[config.mk]
export PLATFORM = asap7
export DESIGN_NAME = pc_redirect_ctrl
export DESIGN_NICKNAME = d
export VERILOG_FILES = /design/src/rtl/pc_redirect_ctrl.sv
export SDC_FILE = /design/constraint.sdc
export NUM_CORES = 1
export LEC_CHECK = 0
export BUFFER_PORTS_ARGS = -buffer_cell BUFx2_ASAP7_75t_R
export CAP_MARGIN = 10
export CORE_ASPECT_RATIO = 1.75
export CORE_MARGIN = 1.5
export CORE_UTILIZATION = 58
export CORNER = TC
export DETAILED_ROUTE_END_ITERATION = 6
export GPL_ROUTABILITY_DRIVEN = 0
export PLACE_DENSITY = 0.89
export SYNTH_ARGS = -nofsm -noshare
export SYNTH_HDL_FRONTEND = slang
export SYNTH_SLANG_ARGS = --single-unit
[constraint.sdc]
# times in ps, capacitances in fF
create_clock -name clk -period 1050 [get_ports clk]
set_clock_uncertainty 20 [all_clocks]
set_input_delay 0 -clock clk [delete_from_list [all_inputs] [get_ports clk]]
set_output_delay 0 -clock clk [all_outputs]
set_load 1 [all_outputs]
[src/rtl/pc_redirect_ctrl.sv]
// Fetch-stage next-PC controller: owns the PC, arbitrates jump/JR/branch redirects,
// holds a redirect that arrives under stall, and drives the IF/ID flushes.
module pc_redirect_ctrl #(
   parameter logic [31:0] RESET_PC = 32'h0000_0000
) (
   input  logic        clk,
   input  logic        rst_n,
   input  logic        stall,
   input  logic        jump_valid,
   input  logic [25:0] jump_index,
   input  logic [31:0] id_pc_plus4,
   input  logic        jr_valid,
   input  logic [31:0] jr_target,
   input  logic        branch_valid,
   input  logic [31:0] branch_target,
   output logic [31:0] pc,
   output logic [31:0] pc_plus4,
   output logic        flush_if,
   output logic        flush_id,
   output logic        redirect_pending,
   output logic        align_err
);

   typedef enum logic {StRun, StPend} state_e;

   state_e      state_q, state_d;
   logic [31:0] pc_q, pc_d;
   logic [31:0] pend_tgt_q, pend_tgt_d;
   logic        pend_br_q, pend_br_d;
   logic        align_q, align_d;

   logic [31:0] jump_tgt;
   logic [31:0] live_tgt;
   logic        live_valid;

   always_comb begin
      jump_tgt   = {id_pc_plus4[31:28], jump_index, 2'b00};
      live_valid = branch_valid | jr_valid | jump_valid;
      // Branch is the older instruction, so it wins over anything in ID.
      if (branch_valid) begin
         live_tgt = branch_target;
      end else if (jr_valid) begin
         live_tgt = jr_target;
      end else begin
         live_tgt = jump_tgt;
      end
   end

   always_comb begin
      state_d    = state_q;
      pc_d       = pc_q;
      pend_tgt_d = pend_tgt_q;
      pend_br_d  = pend_br_q;
      align_d    = align_q;
      flush_if   = 1'b0;
      flush_id   = 1'b0;

      unique case (state_q)
         StRun: begin
            if (live_valid) begin
               align_d = align_q | (live_tgt[1:0] != 2'b00);
               if (stall) begin
                  state_d    = StPend;
                  pend_tgt_d = {live_tgt[31:2], 2'b00};
                  pend_br_d  = branch_valid;
               end else begin
                  pc_d     = {live_tgt[31:2], 2'b00};
                  flush_if = 1'b1;
                  flush_id = branch_valid;
               end
            end else if (!stall) begin
               pc_d = pc_q + 32'd4;
            end
         end
         StPend: begin
            if (stall) begin
               // Younger jump/JR never displaces a held redirect; a branch always does.
               if (branch_valid) begin
                  align_d    = align_q | (branch_target[1:0] != 2'b00);
                  pend_tgt_d = {branch_target[31:2], 2'b00};
                  pend_br_d  = 1'b1;
               end
            end else begin
               state_d  = StRun;
               flush_if = 1'b1;
               if (branch_valid) begin
                  align_d  = align_q | (branch_target[1:0] != 2'b00);
                  pc_d     = {branch_target[31:2], 2'b00};
                  flush_id = 1'b1;
               end else begin
                  pc_d     = pend_tgt_q;
                  flush_id = pend_br_q;
               end
            end
         end
         default: state_d = StRun;
      endcase
   end

   always_ff @(posedge clk or negedge rst_n) begin
      if (!rst_n) begin
         state_q    <= StRun;
         pc_q       <= RESET_PC;
         pend_tgt_q <= 32'h0;
         pend_br_q  <= 1'b0;
         align_q    <= 1'b0;
      end else begin
         state_q    <= state_d;
         pc_q       <= pc_d;
         pend_tgt_q <= pend_tgt_d;
         pend_br_q  <= pend_br_d;
         align_q    <= align_d;
      end
   end

   assign pc               = pc_q;
   assign pc_plus4         = pc_q + 32'd4;
   assign redirect_pending = (state_q == StPend);
   assign align_err        = align_q;

endmodule

==> summary by stage, run 1 <==
Status
The run finished with clean final reports.

Job
Across the run, the number of max-cap violations was 0.

Worst setup path
STA classifies the critical path startpoint as a flip-flop. STA puts the critical path data required time at approximately 1100 ps. The worst setup slack for register-to-register paths is slightly above 500 ps. The maximum net fanout on the critical path is 35.

The kind of end point of the critical path is a flip-flop. The cell count of the worst reg-to-reg path is 7. Data on the critical path arrives at its endpoint at around 560 ps.

The worst setup path is of the flip-flop to flip-flop kind.

Power
The power per cell area is about 2400 nW/um2. In this run the static leakage power is approximately 0.076 uW. The worst IR drop on VDD is 0.710 mV.

The design draws 258 uW.

Drt
The average via count per standard cell is around 7.2. The total wirelength of the detailed-routed design is ~2400 um. The number of vias after detailed routing is between 7000 and 8000. The detailed-routing iteration count for the pre-antenna-repair pass is 4.

The number of nets with antenna violations after detailed routing is 0. The average detailed-routed wire length per instance is approximately 2.2 um. The detailed router's first-iteration violation count is around 200. For this run, design rule violations remaining after detail routing come to 0.

Clock tree
The number of clock sinks is 67. TritonCTS created 9 clock buffers. After clock tree synthesis, the repair step resized 0 gates.

The later pin in the worst-skew pair is clocked with a latency of around 63 ps. In this run the number of H-tree levels came out at 3. The root buffer cell is BUFx4_ASAP7_75t_R. The clock slew seen by the registers of the worst setup and hold paths is around 24 ps. Buffers added to address setup during post-CTS repair amount to 0. The maximum clock insertion buffer count is 2.

The total of hold buffers inserted after clock tree synthesis is about 120. The TritonCTS clock tree is done.

Min path
The worst hold path passes through 6 cells. In this run the worst hold path is classified as primary input to flip-flop.

Synth
The flop and latch count out of synthesis is 67. The sequential-to-total area share from yosys stat is 0.314. The mean cell area of the mapped netlist is 0.125 um2. Of the post-synthesis cell area, the dominant cell type holds 0.314. The number of different library cells used by synthesis comes to 35. Ranked by total cell area, the synthesized netlist is headed by DFFASRHQNx1_ASAP7_75t_R, OA211x2_ASAP7_75t_R, AO21x1_ASAP7_75t_R.

Summing every instance area after synthesis gives ~81 um2. Synthesis handed over a netlist of between 600 and 700 instances. The largest area contributor in the netlist is DFFASRHQNx1_ASAP7_75t_R. For this run, the number of Yosys warnings is 1.

GRT
The total congestion overflow is 0. Entering global routing, the biggest net connects 61 pins. The wire length of the first global-routing pass is ~3700 um. The via count of the first global-routing pass is roughly 7400.

The overall track demand over capacity in global routing is 0.129.

Cells and area
Leaving out fill and tap cells, the most frequent cells in the layout are BUFx2_ASAP7_75t_R, INVx1_ASAP7_75t_R, DFFASRHQNx1_ASAP7_75t_R, TIEHIx1_ASAP7_75t_R, AO21x1_ASAP7_75t_R. The count of nets after finishing is 1097. The library cell used most frequently in the layout, excluding fill and tap cells, is BUFx2_ASAP7_75t_R.

The layout overhead on the synthesized area is 32.0%. The ratio of cells with drive above 1 in the final layout is 0.518. The number of antenna diodes in the final layout is 0.

Placement
The count of buffers from port buffering is roughly 170. The detailed placement HPWL is between 1500 and 2000 um.

Floorplan
Pin placement for this block handled between 150 and 200 I/O pins. In this run the vertical extent of the chip is 18.6 um. The total die area is 222 um2.

For this configuration, the core starts out at a cell density of 0.590. The area of the core is between 100 and 150 um2. In this run the core area contains 57 standard-cell rows.

The die is between 10 and 15 um wide.

STA
The setup TNS after final layout is 0 ps. Setup repair after global routing left no endpoint under its margin. The final cycle utilization of the critical path is 0.514. The final count of negative-setup-slack endpoints is 0. The number of failing hold endpoints at the final stage came to 0.

The routed design could run at a clock period as short as 540 ps. At the pin with the least slew margin, the transition time is between 200 and 250 ps. For this run, the top clock speed supported by timing is approximately 1900 MHz. The worst slew slack as a fraction of its limit is 0.224. The total count of max-transition violations in the final report is 0.
==> kinds of logic (layout without fill, tap and decap cells) <==
group,Yosys count,after routing,share of synthesized area
flops,67,67,0.314
simple gates,203,203,0.230
buf+inv,124,383,0.0891
other cells,1,67,0.000540
compound gates,236,236,0.331
xor+xnor,18,18,0.0358
==> path summary, 6_finish.rpt <==
| path | startpoint | endpoint |
|---|---|---|
| max | redirect_pending | pend_tgt_q[20] |
| min | jump_index[21] | pc[23] |
| max reg2reg | redirect_pending | pend_tgt_q[20] |
| min reg2reg | pc[0] | pc[0] |
| max in group asynchronous | rst_n | pc[7] |
| min in group asynchronous | rst_n | pc[16] |
==> registers in the layout, summed over array words and instances, names as in the netlist <==
| register | flops |
|---|---|
| align_err | 1 |
| pend_tgt_q | 32 |
| pend_br_q | 1 |
| redirect_pending | 1 |
| pc | 32 |
==> per-layer routing <==
| metal | routed length (um) | global-route usage | vias up |
|---|---|---|---|
| M1 | - | - | 2850 |
| M2 | 624 | 0.241 | 4056 |
| M3 | 1260 | 0.293 | 815 |
| M4 | 336 | 0.0371 | 150 |
| M5 | 157 | 0.0509 | 0 |
| M6 | 0 | 0 | 0 |
| M7 | 0 | 0 | - |
==> Yosys cell counts <==
master and count:
BUFx6f_ASAP7_75t_R 2, OA211x2_ASAP7_75t_R 52, TIEHIx1_ASAP7_75t_R 1, XNOR2x1_ASAP7_75t_R 1, OR5x1_ASAP7_75t_R 3, AND2x2_ASAP7_75t_R 41
OR4x1_ASAP7_75t_R 20, BUFx3_ASAP7_75t_R 3, OA221x2_ASAP7_75t_R 2, OA21x2_ASAP7_75t_R 41, OR2x2_ASAP7_75t_R 30, OAI21x1_ASAP7_75t_R 14
INVx1_ASAP7_75t_R 69, AO21x1_ASAP7_75t_R 61, NOR2x1_ASAP7_75t_R 24, AO32x1_ASAP7_75t_R 3, AOI211x1_ASAP7_75t_R 1, XNOR2x2_ASAP7_75t_R 16
OA222x2_ASAP7_75t_R 1, NOR3x1_ASAP7_75t_R 2, OAI22x1_ASAP7_75t_R 22, AND4x2_ASAP7_75t_R 1, DFFASRHQNx1_ASAP7_75t_R 67, XOR2x2_ASAP7_75t_R 1
OA22x2_ASAP7_75t_R 4, AO221x1_ASAP7_75t_R 4, OR3x1_ASAP7_75t_R 40, NAND3x1_ASAP7_75t_R 3, AOI221x1_ASAP7_75t_R 3, AOI21x1_ASAP7_75t_R 22
AND3x1_ASAP7_75t_R 6, OR4x2_ASAP7_75t_R 2, AOI22x1_ASAP7_75t_R 6, NAND2x1_ASAP7_75t_R 31, BUFx2_ASAP7_75t_R 50
==> through the flow <==
stage	hold slack (ps)	util	cell area, um2	setup slack [ps]	cells
after floorplan	-41.2	-	83.8	701	715
after global placement	8.08	0.698	95.8	535	948
after detailed placement	8.58	0.699	95.9	535	949
after CTS	1.01	0.779	107	522	1088
after global routing	1.12	0.779	107	502	1088
final	3.55	0.779	107	510	1088
==> where the power goes <==
part           internal, uW  switching [uW]  leakage (uW)
clock network          33.6            28.3       0.00258
logic                  57.7            49.2        0.0616
registers              75.6            13.2        0.0119
total                   167            90.7        0.0762
==> area by class of cell <==
| type | count | area, um2 |
|---|---|---|
| clock inverters | 2 | 0.160 |
| multi-input cells | 457 | 48.3 |
| inverters | 69 | 3.02 |
| well taps | 114 | 3.32 |
| clock buffers | 14 | 1.85 |
| repair buffers | 298 | 21.9 |
| fillers | 644 | 30.2 |
| tie cells | 67 | 2.93 |
| flip-flops and latches | 67 | 25.4 |
==> worst max-delay path, stage by stage, from the launching register on <==
cell and delay (ps):
DFFASRHQNx1_ASAP7_75t_R 122, BUFx3_ASAP7_75t_R 74, AO21x1_ASAP7_75t_R 28, BUFx3_ASAP7_75t_R 60
INVx1_ASAP7_75t_R 97, OA211x2_ASAP7_75t_R 80, BUFx2_ASAP7_75t_R 22, AOI21x1_ASAP7_75t_R 11
No activity file was read; power rests on OpenSTA's default activity.
==> run 2: changes to the inputs <==
Settings changed: CORE_UTILIZATION 58 to 48, PLACE_DENSITY 0.89 to 0.79.
Clock period 1050 ps to 494 ps, I/O delays scaled along.
==> summary by stage, run 2 (same netlist as run 1, synthesis figures left out) <==
GRT
The wire length of the first global-routing pass is 3580 um (-2.3%). The overall track demand over capacity in global routing is 0.106 (-0.0225). The total congestion overflow is 0 (unchanged). The M2 demand-to-capacity share in global routing is 0.201 (-0.0399). The maximum number of pins on one net before global-route repair is 61 (unchanged). The via count of the first global-routing pass was 7321 (-1.6%).

The M4 capacity usage during global routing is 0.0308 (-0.00629). The global-route M3 utilization was 0.240 (-0.0525). The layer flagged by global routing as most heavily used is M3.

Clock tree
The tree is rooted in a BUFx4_ASAP7_75t_R. The maximum clock insertion buffer count came to 2 (unchanged). The insertion delay to the later sink of the worst-skew pair came to 63 ps (about the same). The number of H-tree branching levels is 3 (unchanged). The clock slew seen by the registers of the worst setup and hold paths came to 23 ps (about the same). The count of instances resized after the clock tree is built is 0 (unchanged). The number of buffers added by the clock tree synthesis step is 9 (unchanged).

TritonCTS built the clock tree. The number of clock sinks is 67 (unchanged).

Status
The run finished, with violations left. The final reports fail on hold timing.

Worst setup path
The arrival time at the worst endpoint is 449 ps (-114 ps). The type of origin of the critical path is a flip-flop. The kind of end point of the critical path is an output pin. The library cell contributing the largest single delay on the critical path is DFFASRHQNx1_ASAP7_75t_R. In this design, the critical path's most frequently occurring cell is OR3x1_ASAP7_75t_R. The critical path start-end classification is flip-flop to output pin.

The critical path data required time is 474 ps (-599 ps). Walking the worst path, the cells encountered are OR5x1 > OR3x1 > BUFx3 > OR3x1 > XNOR2x2 > INVx1 > BUFx2. The maximum net fanout on the critical path came to 15 (-57%). The longest individual stage delay on the worst path is 89 ps (-33 ps).

STA
The setup TNS after final layout is 0 ps (unchanged). The final worst hold slack was -0.112 ps (-3.67 ps). The final count of negative-setup-slack endpoints is 0 (unchanged).

Counting I/O delays and the setup requirement, the final critical path takes roughly 470 ps. The total count of max-transition violations in the final report is 0 (unchanged). The worst setup margin is 24.6 ps (-486 ps). The transition at the pin with the smallest max-transition slack is 203 ps (-45.9 ps). The final cycle utilization of the critical path is 0.950. Derived from the worst setup path, the maximum achievable clock frequency is ~2100 MHz. Setup repair after global routing left no endpoint under its margin. The number of failing hold endpoints at the final stage is 2 (+2). The worst slew slack as a fraction of its limit came to 0.367 (+0.143).

Power
The power per cell area is 5000 nW/um2 (+110%). The worst IR drop on VDD is 1.85 mV (+160%). The leakage component of the power is 0.0774 uW (+1.6%).

Floorplan
The total die area is 259 um2 (+16%). The die outline width is 12.8 um (+7.4%). The total I/O pin count is 196 (unchanged).

The effective utilization at floorplan was 0.487 (-0.103). The area of the core is 166 um2 (+21%). The vertical die dimension was 20.2 um (+8.3%). The row count came to 63 (+11%).

Cells and area
The final cell area excluding filler cells was 108 um2 (+1.3%). The most common library cell in the layout ignoring fill and taps is BUFx2_ASAP7_75t_R. The post-route non-filler standard cell count is 1114 (+2.4%). The ratio of cells with drive above 1 in the final layout is 0.525 (+0.00682). The diode insertion count for antenna repair is 0 (unchanged). The utilization of the core after routing is 0.651 (-0.128).

The count of nets after finishing is 1111 (+1.3%). The library cells used most frequently in the layout, excluding fill and tap cells, are BUFx2_ASAP7_75t_R, INVx1_ASAP7_75t_R, DFFASRHQNx1_ASAP7_75t_R, TIEHIx1_ASAP7_75t_R, AO21x1_ASAP7_75t_R. The area growth from synthesis to layout is 33.7%.

Drt
The average detailed-routed wire length per instance came to 2.07 um (-5.3%). The detailed router's first-iteration violation count came to 167 (-17%). The DRC violation count after routing is 0 (unchanged). The total wirelength of the detailed-routed design is 2310 um (-3.0%). The number of vias after detailed routing came to 7601 (-3.4%). The detailed-routing iteration count for the pre-antenna-repair pass is 4 (unchanged). The average via count per standard cell was 6.82 (-5.7%).

The number of nets with antenna violations after detailed routing is 0 (unchanged).

Job
The max-cap violation count is 0 (unchanged).

Min path
The min-delay analysis places its worst path in the category primary input to async pin.

Placement
The post-placement cell area is 96.8 um2 (+0.97%). The post-place setup slack was 32.9 ps (-502 ps). The total placed cells including tap cells is 967 (+1.9%). The count of buffers from port buffering is 167 (unchanged). The detailed placement HPWL is 1670 um (+2.0%).
[run 2: cell count changes in the layout (fill, tap and decap cells not counted), sizes merged]
| cell | delta |
|---|---|
| INV | -2 |
| BUF | +16 |
[run 2: metrics by stage]
step                total power [uW]  hold slack (ps)
finish                           541           -0.112
CTS                              540            0.265
floorplan                        333            -41.2
global route                     558            0.259
global placement                 391             8.33
detailed placement               393             8.34
[run 2: cell type report]
cell class                      instances  area, um2
Fill cell                             891       58.0
Timing Repair Buffer                  312       23.1
Clock buffer                           16       1.90
Multi-Input combinational cell        457       48.3
Tie cell                               67       2.93
Sequential cell                        67       25.4
Tap cell                              126       3.67
Inverter                               69       3.02
[run 2: worst paths after layout]
check                                      start              to  slack (ps)  cells after the start
worst max-delay path                       pc[2]    pc_plus4[20]          25                      7
worst min-delay path                       rst_n  pend_tgt_q[14]        -0.1                      6
worst max register to register  redirect_pending  pend_tgt_q[16]          77                      9
worst min register to register    pend_tgt_q[21]  pend_tgt_q[21]          37                      1
max in group asynchronous                  rst_n  pend_tgt_q[31]         394                      5
min in group clk                      jump_valid          pc[30]           1                      5
[run 2: repair_timing]
action                                 4_1_cts  5_1_grt
hold buffers                               131        0
endpoints found under the hold margin       89        0
setup buffers                                0        0
setup endpoints to repair                    0        0
[run 2: critical path, delay by kind of cell (launching register included)]
kind | cells | cell delay (ps)
xor gates and xnor gates | 1 | 34
DFF | 1 | 89
buffers and inverters | 3 | 76
and+or+nand+nor | 3 | 183
[run 2: per-layer routing]
metal  wire, um  up-vias  share of wire
M6            0        0              0
M2          682     4010           0.30
M4          274      108           0.12
M7            0        -              0
M3         1230      605           0.53
M5          124        0          0.054
M1            -     2878              -
[run 2: where the power goes]
group	switching (uW)	leakage (uW)	internal, uW	total [uW]
logic	103	0.0631	125	228
registers	26.7	0.0119	161	187
clock network	56.5	0.00237	68.8	125
==> run 3: changes to the inputs <==
Settings changed: ABC_AREA from default to 1, CORE_UTILIZATION 48 to 49, PLACE_DENSITY 0.79 to 0.8.
==> summary by stage, run 3 <==
Clock tree
The count of instances resized after the clock tree is built came to 0 (unchanged). The insertion delay to the later sink of the worst-skew pair was 65 ps (+2 ps). The TritonCTS clock tree is done.

The number of clock sinks is 67 (unchanged). The number of H-tree branching levels is 3 (unchanged). The number of buffers added by the clock tree synthesis step is 9 (unchanged). The post-CTS setup buffer count came to 0 (unchanged). The clock slew seen by the registers of the worst setup and hold paths is 24 ps (about the same). The maximum clock insertion buffer count came to 2 (unchanged). The total of hold buffers inserted after clock tree synthesis is 181 (+38%). The root buffer cell is BUFx4_ASAP7_75t_R.

STA
The final count of negative-setup-slack endpoints is 0 (unchanged). The transition at the pin with the smallest max-transition slack was 243 ps (+40.2 ps). The number of failing hold endpoints at the final stage is 0 (-2).

The setup TNS after final layout is 0 ps (unchanged). The minimum period implied by the final worst setup slack was 419 ps (-50.4 ps). The total count of max-transition violations in the final report was 0 (unchanged). The achievable clock frequency is 2390 MHz (+12%). The worst slew slack as a fraction of its limit was 0.242 (-0.126). Setup repair after global routing left no endpoint under its margin. The final cycle utilization of the critical path is 0.848 (-0.102).

The worst setup margin is 75.0 ps (+50.4 ps).

Cells and area
The most common library cell in the layout ignoring fill and taps is BUFx2_ASAP7_75t_R. In the layout the commonest cells are BUFx2_ASAP7_75t_R, NOR2x1_ASAP7_75t_R, INVx1_ASAP7_75t_R, AND2x2_ASAP7_75t_R. The diode insertion count for antenna repair came to 0 (unchanged).

The count of nets after finishing is 1233 (+11%). The ratio of cells with drive above 1 in the final layout is 0.461 (-0.0640). The sequential cell area in the final layout came to 25.4 um2 (unchanged). The layout overhead on the synthesized area is 36.3%.

The number of fillers in the final layout is 926 (+3.9%). The footprint of the multi-input gates came to 52.2 um2 (+8.0%).

GRT
The total congestion overflow is 0 (unchanged). The wire length of the first global-routing pass is 3830 um (+7.0%). The overall track demand over capacity in global routing is 0.114 (+0.00824). The via count of the first global-routing pass was 8000 (+9.3%). The maximum number of pins on one net before global-route repair is 40 (-34%).

Floorplan
The vertical die dimension is 20.5 um (+1.6%). The area of the core came to 172 um2 (+3.3%). The row count is 64 (+1.6%). The total I/O pin count was 196 (unchanged). The die outline width is 13.0 um (+1.4%).

The total die area is 267 um2 (+3.1%). The effective utilization at floorplan was 0.500 (+0.0126).

Worst setup path
The critical path data required time came to 522 ps (+48 ps). STA classifies the critical path startpoint as a flip-flop. The maximum net fanout on the critical path is 22 (+7). STA classifies the critical path endpoint as a flip-flop. The critical path start-end classification is flip-flop to flip-flop. The arrival time at the worst endpoint was 447 ps (-3 ps). The cell count of the worst reg-to-reg path is 8 (-1).

Power
The internal cell power is 341 uW (-3.7%). The total net switching power is 218 uW (+17%). The fraction of power consumed by combinational cells is 0.453 (+0.031). The sequential share of power is 0.329 (-0.018). The leakage component of the power was 0.0824 uW (+6.4%). The power per cell area is 4780 nW/um2 (-4.3%). The switching part of the total power was 0.390 (+0.0445). The clock network fraction of design power is 0.217 (-0.015). The worst IR drop on VDD came to 1.58 mV (-14%).

Drt
The DRC violation count after routing is 0 (unchanged). The detailed router's first-iteration violation count is 149 (-11%). The detailed-routing iteration count for the pre-antenna-repair pass is 4 (unchanged). The number of nets with antenna violations after detailed routing is 0 (unchanged). The total wirelength of the detailed-routed design is 2490 um (+7.9%).

The number of vias after detailed routing is 8037 (+5.7%). The average via count per standard cell is 6.49 (-4.9%). The average detailed-routed wire length per instance is 2.01 um (-2.9%).

Synth
The mapped cell area came to 85.8 um2 (+5.9%). The sequential-to-total area share from yosys stat was 0.296 (-0.0176). By area the synthesized netlist is led by DFFASRHQNx1_ASAP7_75t_R, NOR2x1_ASAP7_75t_R, AND2x2_ASAP7_75t_R. The flop and latch count out of synthesis came to 67 (unchanged). The area share of the largest cell type after synthesis is 0.296 (-0.0176). In the synthesized netlist the dominant register cell turns out to be DFFASRHQNx1_ASAP7_75t_R. The largest area contributor in the netlist is DFFASRHQNx1_ASAP7_75t_R. The post-synthesis instance total is 711 (+9.6%).

The mean cell area of the mapped netlist is 0.121 um2 (-3.3%). The most common cell in the synthesized netlist is NOR2x1_ASAP7_75t_R. The fraction of synthesis flops using an asynchronous set or reset pin is 1.00 (unchanged). The distinct cell type count of the synthesized netlist is 32 (-8.6%). By count the netlist is led by NOR2x1_ASAP7_75t_R, INVx1_ASAP7_75t_R, AND2x2_ASAP7_75t_R. The total number of yosys warnings is 1 (unchanged).

Placement
The post-place setup slack is 100 ps (+67.3 ps). The count of buffers from port buffering is 167 (unchanged). The detailed placement HPWL is 1770 um (+5.9%).

Job
The max-cap violation count is 0 (unchanged).

Min path
In this run the worst hold path is classified as primary input to async pin.

Status
The run finished with clean final reports.
## run 3: worst max-delay path, cell delays in order, from the launching register on
cell	delay (ps)
DFFASRHQNx1_ASAP7_75t_R	75
INVx1_ASAP7_75t_R	35
NOR2x2_ASAP7_75t_R	42
INVx1_ASAP7_75t_R	104
NAND2x1_ASAP7_75t_R	45
BUFx2_ASAP7_75t_R	28
OAI21x1_ASAP7_75t_R	12
AOI21x1_ASAP7_75t_R	15
BUFx2_ASAP7_75t_R	19
## run 3: layout make-up
| cell class | instances | share of cell area |
|---|---|---|
| tie cells | 67 | 0.0251 |
| multi-input cells | 497 | 0.446 |
| flip-flops and latches | 67 | 0.217 |
| clock inverters | 3 | 0.00199 |
| repair buffers | 359 | 0.225 |
| well taps | 128 | 0.0319 |
| inverters | 104 | 0.0394 |
| clock buffers | 13 | 0.0132 |
## run 3: logic make-up after synthesis
| family | share of synthesized area |
|---|---|
| and+or+nand+nor | 0.276 |
| other | 0.000510 |
| buffers and inverters | 0.0952 |
| DFF | 0.296 |
| xor gates and xnor gates | 0.0430 |
| AOI/OAI and AO/OA | 0.290 |
## run 3: layer usage
| metal | vias up | track usage | routed length (um) |
|---|---|---|---|
| M2 | 4297 | 0.208 | 695 |
| M5 | 0 | 0.0459 | 164 |
| M4 | 137 | 0.0288 | 267 |
| M1 | 3019 | - | - |
| M7 | - | 0 | 0 |
| M3 | 584 | 0.266 | 1370 |
| M6 | 0 | 0 | 0 |
## run 3: power by group through the flow
stage / combinational, uW / clock [uW] / sequential [uW]
2_1_floorplan: 162 / 0 / 183
3_3_place_gp: 217 / 0 / 187
3_5_place_dp: 219 / 0 / 187
4_1_cts: 252 / 120 / 184
5_1_grt: 266 / 126 / 186
6_report: 253 / 121 / 184
## run 3: per-stage QoR
step / util / cell area [um2] / hold WS [ps] / instances / power, uW
final: 0.681 / 117 / 1.66 / 1238 / 559
after global routing: 0.681 / 117 / 2.66 / 1238 / 577
after CTS: 0.681 / 117 / 1.24 / 1238 / 556
after detailed placement: 0.594 / 102 / 14.3 / 1041 / 406
after global placement: 0.594 / 102 / 14.7 / 1041 / 404
after floorplan: - / 88.7 / -41.2 / 777 / 345
## run 3: worst paths after layout
check,slack (ps),endpoint,start
hold / removal,2,pend_tgt_q[22],rst_n
setup / recovery,75,pc[19],redirect_pending
setup reg to reg,75,pc[19],redirect_pending
hold reg to reg,35,pend_tgt_q[6],pend_tgt_q[6]
min in group clk,4,pc[3],jump_index[1]
max in group asynchronous,408,pc[24],rst_n
